<file path="src/rtl/leb128_decoder_if.sv">
// Handshake bundle between the ROM fetch stage, the LEB128 decoder and the cpu execute stage.
interface leb128_decoder_if;
    logic        start;
    logic        is_signed;
    logic        is_64;
    logic [7:0]  in_data;
    logic        in_valid;
    logic        in_ready;
    logic [63:0] out_value;
    logic [3:0]  out_len;
    logic        out_valid;
    logic        out_ready;
    logic        error;

    modport master (
        output start, is_signed, is_64, in_data, in_valid, out_ready,
        input  in_ready, out_value, out_len, out_valid, error
    );

    modport slave (
        input  start, is_signed, is_64, in_data, in_valid, out_ready,
        output in_ready, out_value, out_len, out_valid, error
    );
endinterface

</file>
<file path="src/rtl/leb128_decoder.sv">
// WebAssembly LEB128 immediate decoder (varuint/varint, 32/64-bit), one byte per cycle.
// Optional macro LEB128_STRICT_EN rejects final bytes carrying bits beyond the target width.
module leb128_decoder #(
    parameter int MAX_BYTES = 10
) (
    input  logic             clk,
    input  logic             reset,
    leb128_decoder_if.slave  bus
);
    localparam int LIMIT32 = 5;

    typedef enum logic [1:0] {
        IDLE  = 2'd0,
        ACCUM = 2'd1,
        DONE  = 2'd2,
        ERROR = 2'd3
    } state_t;

    state_t      state_r;
    logic        sgn_r;
    logic        w64_r;
    logic [63:0] acc_r;
    logic [3:0]  count_r;
    logic [63:0] out_value_r;
    logic [3:0]  out_len_r;
    logic        out_valid_r;
    logic        in_ready_r;
    logic        error_r;

    logic [3:0]  count_next_s;
    logic [3:0]  limit_s;
    logic [6:0]  shift_s;
    logic [6:0]  fill_at_s;
    logic [63:0] acc_next_s;
    logic [63:0] value_s;
    logic        at_limit_s;
    logic        strict_bad_s;

    // Sign-fill above the last encoded bit, then fold to the requested target width.
    function automatic logic [63:0] finalise(input logic [63:0] acc, input logic top,
                                             input logic [6:0] fill_at, input logic sgn,
                                             input logic w64);
        logic [63:0] v;
        if (sgn && top && (fill_at < 7'd64)) begin
            v = acc | (~64'd0 << fill_at);
        end else begin
            v = acc;
        end
        if (!w64) begin
            v = sgn ? {{32{v[31]}}, v[31:0]} : {32'd0, v[31:0]};
        end else begin
            v = v;
        end
        return v;
    endfunction

`ifdef LEB128_STRICT_EN
    // Payload bits of the maximum-length byte that fall outside the target width must be redundant.
    function automatic logic over_width(input logic [6:0] p, input logic sgn, input logic w64);
        logic bad;
        case ({w64, sgn})
            2'b00:   bad = (p[6:4] != 3'd0);
            2'b01:   bad = !((p[6:3] == 4'h0) || (p[6:3] == 4'hF));
            2'b10:   bad = (p[6:1] != 6'd0);
            2'b11:   bad = !((p == 7'h00) || (p == 7'h7F));
            default: bad = 1'b0;
        endcase
        return bad;
    endfunction
`endif

    // Next accumulator, finalised value and limit checks for the byte on the bus.
    always_comb begin
        count_next_s = count_r + 4'd1;
        limit_s      = w64_r ? 4'(MAX_BYTES) : 4'(LIMIT32);
        shift_s      = {3'd0, count_r} * 7'd7;
        fill_at_s    = {3'd0, count_next_s} * 7'd7;
        acc_next_s   = acc_r | ({57'd0, bus.in_data[6:0]} << shift_s);
        at_limit_s   = (count_next_s == limit_s);
        value_s      = finalise(acc_next_s, bus.in_data[6], fill_at_s, sgn_r, w64_r);
`ifdef LEB128_STRICT_EN
        strict_bad_s = at_limit_s && over_width(bus.in_data[6:0], sgn_r, w64_r);
`else
        strict_bad_s = 1'b0;
`endif
    end

    // Decoder FSM with all outputs registered.
    always_ff @(posedge clk or negedge reset) begin
        if (!reset) begin
            state_r     <= IDLE;
            sgn_r       <= 1'b0;
            w64_r       <= 1'b0;
            acc_r       <= 64'd0;
            count_r     <= 4'd0;
            out_value_r <= 64'd0;
            out_len_r   <= 4'd0;
            out_valid_r <= 1'b0;
            in_ready_r  <= 1'b0;
            error_r     <= 1'b0;
        end else begin
            case (state_r)
                IDLE, ERROR: begin
                    if (bus.start) begin
                        sgn_r      <= bus.is_signed;
                        w64_r      <= bus.is_64;
                        acc_r      <= 64'd0;
                        count_r    <= 4'd0;
                        error_r    <= 1'b0;
                        in_ready_r <= 1'b1;
                        state_r    <= ACCUM;
                    end
                end
                ACCUM: begin
                    if (bus.in_valid && in_ready_r) begin
                        acc_r   <= acc_next_s;
                        count_r <= count_next_s;
                        if (!bus.in_data[7] && !strict_bad_s) begin
                            out_value_r <= value_s;
                            out_len_r   <= count_next_s;
                            out_valid_r <= 1'b1;
                            in_ready_r  <= 1'b0;
                            state_r     <= DONE;
                        end else if (!bus.in_data[7] || at_limit_s) begin
                            error_r    <= 1'b1;
                            in_ready_r <= 1'b0;
                            state_r    <= ERROR;
                        end
                    end
                end
                DONE: begin
                    if (bus.out_ready) begin
                        out_valid_r <= 1'b0;
                        state_r     <= IDLE;
                    end
                end
                default: begin
                    out_valid_r <= 1'b0;
                    in_ready_r  <= 1'b0;
                    state_r     <= IDLE;
                end
            endcase
        end
    end

    assign bus.out_value = out_value_r;
    assign bus.out_len   = out_len_r;
    assign bus.out_valid = out_valid_r;
    assign bus.in_ready  = in_ready_r;
    assign bus.error     = error_r;
endmodule
</file>
<file path="src/flat_wrapper.sv">
// flat-port wrapper written by rule: the top's interface ports become plain ports
module leb128_decoder_flat 
#(
    parameter int MAX_BYTES = 10
)
  (clk, reset, bus_start, bus_is_signed, bus_is_64, bus_in_data, bus_in_valid, bus_out_ready, bus_in_ready, bus_out_value, bus_out_len, bus_out_valid, bus_error);
  leb128_decoder_if bus_i ();
  input  logic clk;
  input  logic reset;
  input wire logic [$bits(bus_i.start)-1:0] bus_start;
  input wire logic [$bits(bus_i.is_signed)-1:0] bus_is_signed;
  input wire logic [$bits(bus_i.is_64)-1:0] bus_is_64;
  input wire logic [$bits(bus_i.in_data)-1:0] bus_in_data;
  input wire logic [$bits(bus_i.in_valid)-1:0] bus_in_valid;
  input wire logic [$bits(bus_i.out_ready)-1:0] bus_out_ready;
  output wire logic [$bits(bus_i.in_ready)-1:0] bus_in_ready;
  output wire logic [$bits(bus_i.out_value)-1:0] bus_out_value;
  output wire logic [$bits(bus_i.out_len)-1:0] bus_out_len;
  output wire logic [$bits(bus_i.out_valid)-1:0] bus_out_valid;
  output wire logic [$bits(bus_i.error)-1:0] bus_error;
  assign bus_i.start = bus_start;
  assign bus_i.is_signed = bus_is_signed;
  assign bus_i.is_64 = bus_is_64;
  assign bus_i.in_data = bus_in_data;
  assign bus_i.in_valid = bus_in_valid;
  assign bus_i.out_ready = bus_out_ready;
  assign bus_in_ready = bus_i.in_ready;
  assign bus_out_value = bus_i.out_value;
  assign bus_out_len = bus_i.out_len;
  assign bus_out_valid = bus_i.out_valid;
  assign bus_error = bus_i.error;
  leb128_decoder #(.MAX_BYTES(MAX_BYTES)) u_core (.clk(clk), .reset(reset), .bus(bus_i));
endmodule
</file>
<file path="config.mk">
export PLATFORM = ihp-sg13g2
export DESIGN_NAME = leb128_decoder_flat
export DESIGN_NICKNAME = d
export VERILOG_FILES = /design/src/rtl/leb128_decoder_if.sv /design/src/rtl/leb128_decoder.sv /design/src/flat_wrapper.sv
export SDC_FILE = /design/constraint.sdc
export NUM_CORES = 1
export LEC_CHECK = 0
export BUFFER_PORTS_ARGS = -buffer_cell sg13g2_buf_1
export CAP_MARGIN = 15
export CORE_MARGIN = 22
export CORE_UTILIZATION = 50
export CTS_BUF_LIST = sg13g2_buf_2
export DETAILED_ROUTE_END_ITERATION = 12
export MAX_ROUTING_LAYER = Metal4
export PLACE_DENSITY_LB_ADDON = 0.12
export SYNTH_ARGS = -nofsm -noshare
export SYNTH_HDL_FRONTEND = slang
export SYNTH_SLANG_ARGS = --single-unit
</file>
<file path="constraint.sdc">
create_clock -name clk -period 2.5 [get_ports clk]
set_input_delay 0.5 -clock clk [delete_from_list [all_inputs] [get_ports clk]]
set_output_delay 0.5 -clock clk [all_outputs]
set_load 0.1 [all_outputs]
</file>
==> qor.csv, run 1 <==
stage,metric,value,unit
hold_path,path category of the worst min-delay check,in -> reg,
critical_path,crit-path max FO,8,
hold_path,hold path depth,3,
layout,NumNets Final,854,
timing,relative slew slack,82.5,%
timing,final setup vio count,0,
critical_path,crit path kind,reg -> reg,
drt,TritonRoute pass-1 iters,4,
clock_network,clock input transition at the sequential cells of the worst setup and hold paths,0.06,ns
critical_path,data arrival at the endpoint of the critical path,2.05,ns
clock_network,number of setup buffers added after CTS,0,
clock_network,number of sinks handled by clock tree synthesis,143,
clock_network,count of hold-fix buffers inserted at cts,0,
yosys,Post-Syn Area per Cell,17.5,µm²
clock_network,clock buffer depth,3,
job,max-capacitance violation count,0,
timing,max-slew violation total from the final report,0,
place,HPWL Detailed,18.3,mm
global_route,vias in the first global route,5694,
critical_path,first element of the critical path,u_core.count_r[2],
yosys,summed instance area of the synthesized netlist,0.0118,mm²
clock_network,CTS buffer count,49,
drt,Metal2 wire length,12.3,mm
drt,# DRC,0,
timing,max-fanout violation count,1,
drt,uppermost layer routed,Metal4,
timing,unrepaired setup endpoints after global routing,false,
timing,share of the cycle needed by the critical path after routing,70.0,%
yosys,syn_nets,691,
timing,slew at the pin with the worst max-slew slack,0.439,ns
drt,WL Metal3,11.3,mm
critical_path,count of cells along the worst register-to-register path,7,
critical_path,kind of start point of the critical path,flop,
critical_path,Crit. End Element,flop,
run_status,failing checks,max-fanout violations,
floorplanning,horizontal extent of the die,198,µm
clock_network,insertion delay to the later sink of the worst-skew pair,0.45,ns
drt,detail-routed via count per cell,6.20,
layout,count of antenna diodes in the layout,0,
yosys,Synth warnings,1,
floorplanning,vertical die dimension,198,µm
timing,Max Freq,571,MHz
global_route,aggregate global routing overflow,0,
yosys,"flops & latches, synth",143,
global_route,pin count of the biggest net entering global routing,17,
layout,area growth from synthesis to layout,10.1,%
global_route,antenna violations before repair,0,
drt,routed length per placed instance,28.2,µm
clock_network,CTS root buf,sg13g2_buf_2,
drt,total Metal4 wirelength after detailed routing,384,µm
floorplanning,number of rows created at floorplan,40,
power_and_ir_drop,Max IR drop VDD,0.0128,V
layout,"leading cell types in the layout, fill and taps excluded","sg13g2_buf_1 (161), sg13g2_dfrbpq_1 (143), sg13g2_inv_1 (107), sg13g2_a21oi_1 (74), sg13g2_a22oi_1 (66)",
hold_path,Worst Hold Launch,bus_is_64,
yosys,portion of the post-synthesis area used by sequential elements,59.2,%
timing,final count of hold timing violations,0,
floorplanning,core box area,0.0232,mm²
clock_network,post-cts resize count,0,
floorplanning,I/O pin cnt,86,
critical_path,Register-to-Register Setup Slack,0.75,ns
layout,FILL cells,1313,
place,gpl congestion,0.657,
yosys,synthesized netlist cell count,676,
drt,sum of routed wire length over all layers,24.0,mm
clock_network,Clock H-tree levels,5,
run_status,result of the run,"finished, violations left",
layout,fraction of final layout cells sized beyond drive strength 1,8.45,%
layout,"most common cell after layout, fill and taps aside",sg13g2_buf_1,
timing,Post-Route Setup TNS,0,ns
timing,post-route clock skew,0.0343,ns
yosys,Cell variety after synth,31,
global_route,wire length of the first global-routing pass,37.6,mm
floorplanning,Starting Density,51.0,%
place,worst slack at placement,0.692,ns
timing,min cycle time layout,1.75,ns
power_and_ir_drop,pwr/cell area,714,mW/mm²
floorplanning,Tap Cells,0,
global_route,all-layer global routing usage,11.5,%
drt,total number of vias,5282,
drt,number of DRC markers in iteration 0,303,
floorplanning,total die area,0.0392,mm²
timing,least setup slack across all paths after layout,0.749,ns
drt,remaining antenna violation count after routing,0,
critical_path,Required @ worst endpoint,2.80,ns
critical_path,FF-to-FF Start,u_core.count_r[2],
clock_network,clock tree from TritonCTS,done,
power_and_ir_drop,leakage,0.686,µW
place,number of buffers inserted by port buffering,85,
cell type report:
type	instances	area (µm²)	share of cell area, %
clock inverters	15	81.6	0.626
clock buffers	49	445	3.41
multi-input cells	388	3800	29.2
flip-flops and latches	143	7010	53.7
inverters	92	501	3.84
repair buffers	165	1200	9.24
worst max-delay path, stage by stage, from the launching register on:
cell and delay, ns:
sg13g2_dfrbpq_1 0.27, sg13g2_buf_1 0.19, sg13g2_nand3_1 0.25, sg13g2_xnor2_1 0.25, sg13g2_and2_1 0.16, sg13g2_buf_1 0.20, sg13g2_a21oi_2 0.17, sg13g2_a22oi_1 0.11
per-layer routing:
metal	vias up	track usage, %
Metal5	-	-
Metal4	0	0
Metal3	81	14.2
Metal2	2476	19.6
Metal1	2725	-
Yosys cell counts, drive strengths merged:
master	count	share of area [%]
or2	2	0.15
a22oi	66	6.1
nand3	5	0.38
and2	8	0.61
nand2	40	2.5
or3	1	0.11
nor4	3	0.46
a21o	37	4.0
mux2	3	0.46
a221oi	3	0.37
a21oi	77	6.0
nor2	48	3.1
nand4	3	0.28
nand2b	8	0.61
buf	53	4.5
dfrbpq	143	59
xnor2	3	0.37
and3	1	0.11
o21ai	65	5.0
or4	1	0.12
nor2b	9	0.84
inv	92	4.2
nor3	5	0.63
worst paths after layout:
kind	to
max	u_core.bus.out_value[25]
min	u_core.w64_r
max reg2reg	u_core.bus.out_value[25]
min reg2reg	u_core.acc_r[23]
max in group asynchronous	u_core.acc_r[3]
min in group asynchronous	u_core.acc_r[37]
report_power, final:
group          switching (µW)  internal [µW]
Combinational            3000            781
Sequential                280           4270
Clock                     570            403
logic make-up after synthesis:
group | after synthesis | synth area share (%)
compound gates | 248 | 21.4
buf+inv | 145 | 8.71
flops | 143 | 59.2
simple gates | 134 | 9.86
xor+xnor | 3 | 0.368
mux | 3 | 0.460
metrics by stage:
stage | util, % | total power [µW] | std cells | area [µm²] | hold slack [ns]
floorplan | - | 7670 | 676 | 11800 | 0.261
global placement | 53.9 | 8360 | 788 | 12500 | 0.271
detailed placement | 53.9 | 8410 | 788 | 12500 | 0.273
CTS | 56.1 | 9350 | 852 | 13000 | 0.222
global route | 56.1 | 9760 | 852 | 13000 | 0.169
finish | 56.1 | 9300 | 852 | 13000 | 0.248
sequential cells by signal, indices dropped and copies added, names as in the netlist:
name,count
u_core.w64_r,1
u_core.acc_r,64
u_core.bus.in_ready,1
u_core.bus.error,1
u_core.sgn_r,1
u_core.bus.out_valid,1
u_core.state_r,2
u_core.bus.out_value,64
u_core.bus.out_len,4
u_core.count_r,4
Note: power is estimated with default switching activity, not from simulation.
==> run 2, diff against run 1 <==
==> constraint.sdc (replaced) <==
create_clock -name clk -period 1.7 [get_ports clk]
set_input_delay 0.34 -clock clk [delete_from_list [all_inputs] [get_ports clk]]
set_output_delay 0.34 -clock clk [all_outputs]
set_load 0.1 [all_outputs]
==> run 2 against run 1 <==
Final cell count up 2.0%. The flow still finishes with violations (max-fanout violations). Via count is 1.9% higher. Combinational power grew 48%. Largest power group unchanged. Critical endpoint is now u_core.bus.out_value[51]. Critical path depth unchanged.
==> qor.csv, run 2 (synthesis gave the netlist of run 1 again) <==
stage,metric,value,unit,change
power_and_ir_drop,power share of the sequential group,48.9,%,about the same
timing,max-slew violation total from the final report,0,,unchanged
clock_network,clock buffer depth,3,,unchanged
clock_network,clock tree from TritonCTS,done,,
timing,share of the cycle needed by the critical path after routing,87.8,%,+18 points
floorplanning,Tap Cells,0,,unchanged
drt,total number of vias,5380,,+1.9%
critical_path,FF-to-FF Start,u_core.count_r[3],,
drt,sum of routed wire length over all layers,24.6,mm,+2.2%
drt,TritonRoute pass-1 iters,4,,unchanged
floorplanning,vertical die dimension,198,µm,unchanged
critical_path,end of the worst register-to-register path,u_core.bus.out_value[51],,
power_and_ir_drop,Switching Share,41.4,%,about the same
critical_path,Crit. End Element,flop,,
place,number of buffers inserted by port buffering,85,,unchanged
hold_path,Worst Hold Launch,bus_is_64,,
layout,fraction of final layout cells sized beyond drive strength 1,9.67,%,+1.2 points
clock_network,count of hold-fix buffers inserted at cts,0,,unchanged
clock_network,Clock H-tree levels,5,,unchanged
clock_network,CTS root buf,sg13g2_buf_2,,
global_route,aggregate global routing overflow,0,,unchanged
clock_network,number of sinks handled by clock tree synthesis,143,,unchanged
floorplanning,number of rows created at floorplan,40,,unchanged
drt,routed length per placed instance,28.3,µm,+0.22%
timing,Max Freq,670,MHz,+17%
power_and_ir_drop,pwr/cell area,1040,mW/mm²,+46%
layout,count of antenna diodes in the layout,0,,unchanged
clock_network,number of setup buffers added after CTS,0,,unchanged
place,HPWL Detailed,18.6,mm,+2.0%
power_and_ir_drop,logic gate share of total power,40.8,%,+0.2 points
floorplanning,Starting Density,51.0,%,unchanged
timing,min cycle time layout,1.49,ns,-0.259 ns
timing,relative slew slack,82.7,%,+0.23 points
layout,area growth from synthesis to layout,11.5,%,
hold_path,path category of the worst min-delay check,in -> reg,,
critical_path,count of cells along the worst register-to-register path,7,,unchanged
timing,post-route clock skew,0.0194,ns,-0.0149 ns
critical_path,kind of start point of the critical path,flop,,
clock_network,insertion delay to the later sink of the worst-skew pair,0.43,ns,-0.02 ns
floorplanning,total die area,0.0392,mm²,unchanged
clock_network,clock input transition at the sequential cells of the worst setup and hold paths,0.06,ns,about the same
layout,"leading cell types in the layout, fill and taps excluded","sg13g2_buf_1 (165), sg13g2_dfrbpq_1 (143), sg13g2_inv_1 (107), sg13g2_a21oi_1 (74), sg13g2_a22oi_1 (66)",,
clock_network,post-cts resize count,0,,unchanged
drt,number of DRC markers in iteration 0,330,,+8.9%
place,gpl congestion,0.657,,about the same
critical_path,crit path kind,reg -> reg,,
power_and_ir_drop,Power Internal,8060,µW,+48%
timing,unrepaired setup endpoints after global routing,false,,
run_status,result of the run,"finished, violations left",,
power_and_ir_drop,Tot Pwr,13700,µW,+48%
global_route,all-layer global routing usage,11.7,%,+0.19 points
power_and_ir_drop,leakage,0.674,µW,-1.8%
critical_path,data arrival at the endpoint of the critical path,1.79,ns,-0.26 ns
layout,NumNets Final,871,,+2.0%
run_status,failing checks,max-fanout violations,,
global_route,antenna violations before repair,0,,unchanged
critical_path,Register-to-Register Setup Slack,0.21,ns,-0.54 ns
power_and_ir_drop,switching power,5690,µW,+48%
critical_path,Required @ worst endpoint,2.00,ns,-0.80 ns
drt,detail-routed via count per cell,6.19,,-0.14%
timing,slew at the pin with the worst max-slew slack,0.434,ns,-0.00567 ns
critical_path,crit-path max FO,8,,unchanged
drt,# DRC,0,,unchanged
critical_path,first element of the critical path,u_core.count_r[3],,
drt,remaining antenna violation count after routing,0,,unchanged
timing,Post-Route Setup TNS,0,ns,unchanged
global_route,vias in the first global route,5617,,-1.4%
timing,final setup vio count,0,,unchanged
power_and_ir_drop,Max IR drop VDD,0.0115,V,-10%
floorplanning,horizontal extent of the die,198,µm,unchanged
clock_network,CTS buffer count,49,,unchanged
global_route,wire length of the first global-routing pass,38.0,mm,+1.0%
timing,final count of hold timing violations,0,,unchanged
floorplanning,I/O pin cnt,86,,unchanged
global_route,pin count of the biggest net entering global routing,17,,unchanged
layout,FILL cells,1315,,+0.15%
power_and_ir_drop,part of the power in the clock network,10.3,%,-0.2 points
job,max-capacitance violation count,0,,unchanged
critical_path,CP endpoint,u_core.bus.out_value[51],,
layout,"most common cell after layout, fill and taps aside",sg13g2_buf_1,,
floorplanning,core box area,0.0232,mm²,unchanged
timing,max-fanout violation count,1,,unchanged
==> run 2: changes by cell type in the layout (fill, tap and decap cells not counted) <==
cell                  before  now
sg13g2_buf_2              53   64
sg13g2_buf_1             161  165
sg13g2_buf_4               0    1
sg13g2_dlygate4sd3_1       0    1
==> run 2: worst max-delay path: stages, from the launching register on <==
cell,delay [ns]
sg13g2_dfrbpq_1,0.25
sg13g2_buf_1,0.13
sg13g2_or2_1,0.10
sg13g2_a21oi_1,0.14
sg13g2_or3_1,0.19
sg13g2_a21oi_2,0.23
sg13g2_buf_1,0.22
sg13g2_a22oi_1,0.09
==> run 2: worst min-delay path by stage <==
stage                                 endpoint  slack (ns)  cells past startpoint
after floorplan               u_core.acc_r[49]        0.26                      2
after global placement         u_core.acc_r[4]        0.27                      2
after detailed placement      u_core.acc_r[10]        0.27                      2
after CTS                 u_core.bus.out_valid        0.03                      2
after global routing              u_core.w64_r       0.001                      3
final                             u_core.w64_r        0.08                      3
==> run 2: metal layers <==
layer	global-route usage (%)	wire (µm)	up-vias
Metal2	20.4	12500	2525
Metal4	0.0341	666	0
Metal5	-	0	-
Metal3	14.1	11400	104
Metal1	-	-	2751
==> run 2: layout make-up <==
class	instances	area, µm²	area share [%]
flip-flops and latches	143	7010	53.1
repair buffers	182	1360	10.3
inverters	92	501	3.79
multi-input cells	388	3800	28.8
clock buffers	49	445	3.37
clock inverters	15	81.6	0.619
==> run 2: power by group through the flow <==
stage / clock [µW] / combinational (µW) / sequential (µW)
2_1_floorplan: 0 / 1940 / 9350
3_3_place_gp: 0 / 5550 / 6770
3_5_place_dp: 0 / 5620 / 6800
4_1_cts: 1430 / 5640 / 6730
5_1_grt: 1600 / 5980 / 6820
6_report: 1420 / 5600 / 6720
==> run 2: per-stage QoR <==
step / cell area [µm²] / std cells / hold WS, ns / setup slack (ns) / utilization (%)
final: 13200 / 869 / 0.0814 / 0.208 / 56.8
after global routing: 13200 / 869 / 0.000979 / 0.0917 / 56.8
after CTS: 13200 / 868 / 0.0314 / 0.226 / 56.8
after detailed placement: 12700 / 804 / 0.273 / 0.224 / 54.5
after global placement: 12700 / 804 / 0.271 / 0.280 / 54.5
after floorplan: 11800 / 676 / 0.261 / 0.335 / -
==> run 3, diff against run 2 <==
--- a/config.mk
+++ b/config.mk
@@ -12,7 +12,7 @@
 export CTS_BUF_LIST = sg13g2_buf_2
 export DETAILED_ROUTE_END_ITERATION = 12
 export MAX_ROUTING_LAYER = Metal4
-export PLACE_DENSITY_LB_ADDON = 0.12
+export PLACE_DENSITY = 0.72
 export SYNTH_ARGS = -nofsm -noshare
 export SYNTH_HDL_FRONTEND = slang
 export SYNTH_SLANG_ARGS = --single-unit
==> run 3 against run 2 <==
The run still ends with max-fanout violations unresolved. Total power grew 0.14%. Sequential power is essentially flat. Final cell count decreased by 0.23%. Clock-buffer cell count did not move. Fmax shrank 0.72%. Critical path type unchanged.
==> qor.csv, run 3 (synthesis gave the netlist of run 1 again) <==
stage,metric,value,unit,change
floorplanning,total die area,0.0392,mm²,unchanged
timing,min cycle time layout,1.50,ns,+0.0109 ns
timing,unrepaired setup endpoints after global routing,false,,
drt,detail-routed via count per cell,6.15,,-0.70%
clock_network,clock tree from TritonCTS,done,,
timing,least setup slack across all paths after layout,0.197,ns,-0.0109 ns
global_route,Metal3 usage in global routing,13.5,%,-0.54 points
clock_network,clock buffer depth,3,,unchanged
layout,count of antenna diodes in the layout,0,,unchanged
place,worst slack at placement,0.249,ns,+0.0254 ns
floorplanning,horizontal extent of the die,198,µm,unchanged
global_route,vias in the first global route,5688,,+1.3%
layout,end-of-flow core utilization,56.9,%,+0.094 points
critical_path,Register-to-Register Setup Slack,0.20,ns,about the same
place,gpl congestion,0.643,,-2.1%
place,number of buffers inserted by port buffering,85,,unchanged
run_status,result of the run,"finished, violations left",,
clock_network,insertion delay to the later sink of the worst-skew pair,0.44,ns,about the same
drt,TritonRoute pass-1 iters,4,,unchanged
timing,final count of hold timing violations,0,,unchanged
critical_path,crit path kind,reg -> reg,,
global_route,aggregate global routing overflow,0,,unchanged
layout,"leading cell types in the layout, fill and taps excluded","sg13g2_buf_1 (162), sg13g2_dfrbpq_1 (143), sg13g2_inv_1 (107), sg13g2_a21oi_1 (74), sg13g2_a22oi_1 (66)",,
drt,remaining antenna violation count after routing,0,,unchanged
timing,share of the cycle needed by the critical path after routing,88.4,%,+0.64 points
timing,relative slew slack,82.3,%,-0.41 points
critical_path,Required @ worst endpoint,1.99,ns,about the same
timing,Hold WS,0.0661,ns,-0.0153 ns
drt,sum of routed wire length over all layers,24.2,mm,-1.5%
clock_network,Clock H-tree levels,5,,unchanged
global_route,all-layer global routing usage,11.5,%,-0.22 points
critical_path,data arrival at the endpoint of the critical path,1.79,ns,about the same
drt,# DRC,0,,unchanged
layout,area growth from synthesis to layout,11.7,%,
place,HPWL Detailed,18.5,mm,-0.48%
global_route,GR peak layer,Metal2,,
clock_network,clock input transition at the sequential cells of the worst setup and hold paths,0.06,ns,about the same
drt,number of DRC markers in iteration 0,241,,-27%
hold_path,Worst Hold Launch,bus_is_64,,
floorplanning,number of rows created at floorplan,40,,unchanged
hold_path,endpoint with the worst hold slack,u_core.w64_r,,
global_route,wire length of the first global-routing pass,37.5,mm,-1.2%
floorplanning,Tap Cells,0,,unchanged
timing,post-route clock skew,0.0201,ns,+0.000664 ns
power_and_ir_drop,leakage,0.685,µW,+1.7%
floorplanning,Starting Density,51.0,%,unchanged
layout,fraction of final layout cells sized beyond drive strength 1,9.80,%,+0.14 points
hold_path,path category of the worst min-delay check,in -> reg,,
drt,routed length per placed instance,27.9,µm,-1.2%
global_route,GRT Metal2 Usage,20.2,%,-0.24 points
power_and_ir_drop,Max IR drop VDD,0.0102,V,-11%
critical_path,count of cells along the worst register-to-register path,6,,-1
clock_network,number of sinks handled by clock tree synthesis,143,,unchanged
floorplanning,I/O pin cnt,86,,unchanged
timing,final setup vio count,0,,unchanged
layout,NumNets Final,869,,-0.23%
run_status,failing checks,max-fanout violations,,
floorplanning,core box area,0.0232,mm²,unchanged
timing,Post-Route Setup TNS,0,ns,unchanged
job,max-capacitance violation count,0,,unchanged
timing,slew at the pin with the worst max-slew slack,0.444,ns,+0.0104 ns
global_route,pin count of the biggest net entering global routing,17,,unchanged
global_route,antenna violations before repair,0,,unchanged
timing,max-slew violation total from the final report,0,,unchanged
clock_network,count of hold-fix buffers inserted at cts,0,,unchanged
clock_network,number of setup buffers added after CTS,0,,unchanged
clock_network,post-cts resize count,0,,unchanged
hold_path,hold path depth,3,,unchanged
critical_path,kind of start point of the critical path,flop,,
global_route,global routing usage on Metal4,0.227,%,+0.19 points
critical_path,Crit. End Element,flop,,
layout,"most common cell after layout, fill and taps aside",sg13g2_buf_1,,
drt,total number of vias,5330,,-0.93%
timing,Max Freq,665,MHz,-0.72%
floorplanning,vertical die dimension,198,µm,unchanged
clock_network,CTS root buf,sg13g2_buf_2,,
power_and_ir_drop,pwr/cell area,1040,mW/mm²,about the same
clock_network,CTS buffer count,49,,unchanged
timing,max-fanout violation count,1,,unchanged
critical_path,crit-path max FO,8,,unchanged
critical_path,FF-to-FF Start,u_core.count_r[2],,
critical_path,end of the worst register-to-register path,u_core.bus.out_value[27],,
## run 3: area by class of cell
cell class	count	area (µm²)
Fill cell	1266	10000
Clock inverter	15	81.6
Clock buffer	49	445
Timing Repair Buffer	180	1390
Inverter	92	501
Multi-Input combinational cell	388	3800
Sequential cell	143	7010
## run 3: metrics by stage
stage	instances	area, µm²	total power [µW]
floorplan	676	11800	11300
global route	867	13200	14400
finish	867	13200	13800
CTS	866	13200	13800
detailed placement	802	12700	12400
global placement	802	12700	12300
## run 3: report_power, final
part / total (µW) / switching, µW / internal [µW]
Sequential: 6720 / 439 / 6280
Combinational: 5620 / 4430 / 1190
Clock: 1420 / 829 / 593
## run 3: how the worst max path moves through the flow
stage / from / end / slack [ns]
2_1_floorplan: u_core.bus.in_ready / u_core.bus.out_value[55] / 0.34
3_3_place_gp: bus_in_valid / u_core.acc_r[6] / 0.32
3_5_place_dp: bus_in_valid / u_core.acc_r[17] / 0.25
4_1_cts: u_core.count_r[2] / u_core.bus.out_value[27] / 0.19
5_1_grt: u_core.count_r[2] / u_core.bus.out_value[27] / 0.09
6_report: u_core.count_r[2] / u_core.bus.out_value[27] / 0.20
## run 3: layer usage
layer	routed length, µm	vias up
Metal1	-	2759
Metal2	12400	2464
Metal3	11000	107
Metal4	747	0
Metal5	0	-
## run 3: critical path, stage by stage, from the launching register on
cell	delay, ns
sg13g2_dfrbpq_1	0.28
sg13g2_nand3_1	0.15
sg13g2_xnor2_1	0.23
sg13g2_and2_1	0.18
sg13g2_buf_1	0.19
sg13g2_a21oi_2	0.18
sg13g2_a22oi_1	0.14
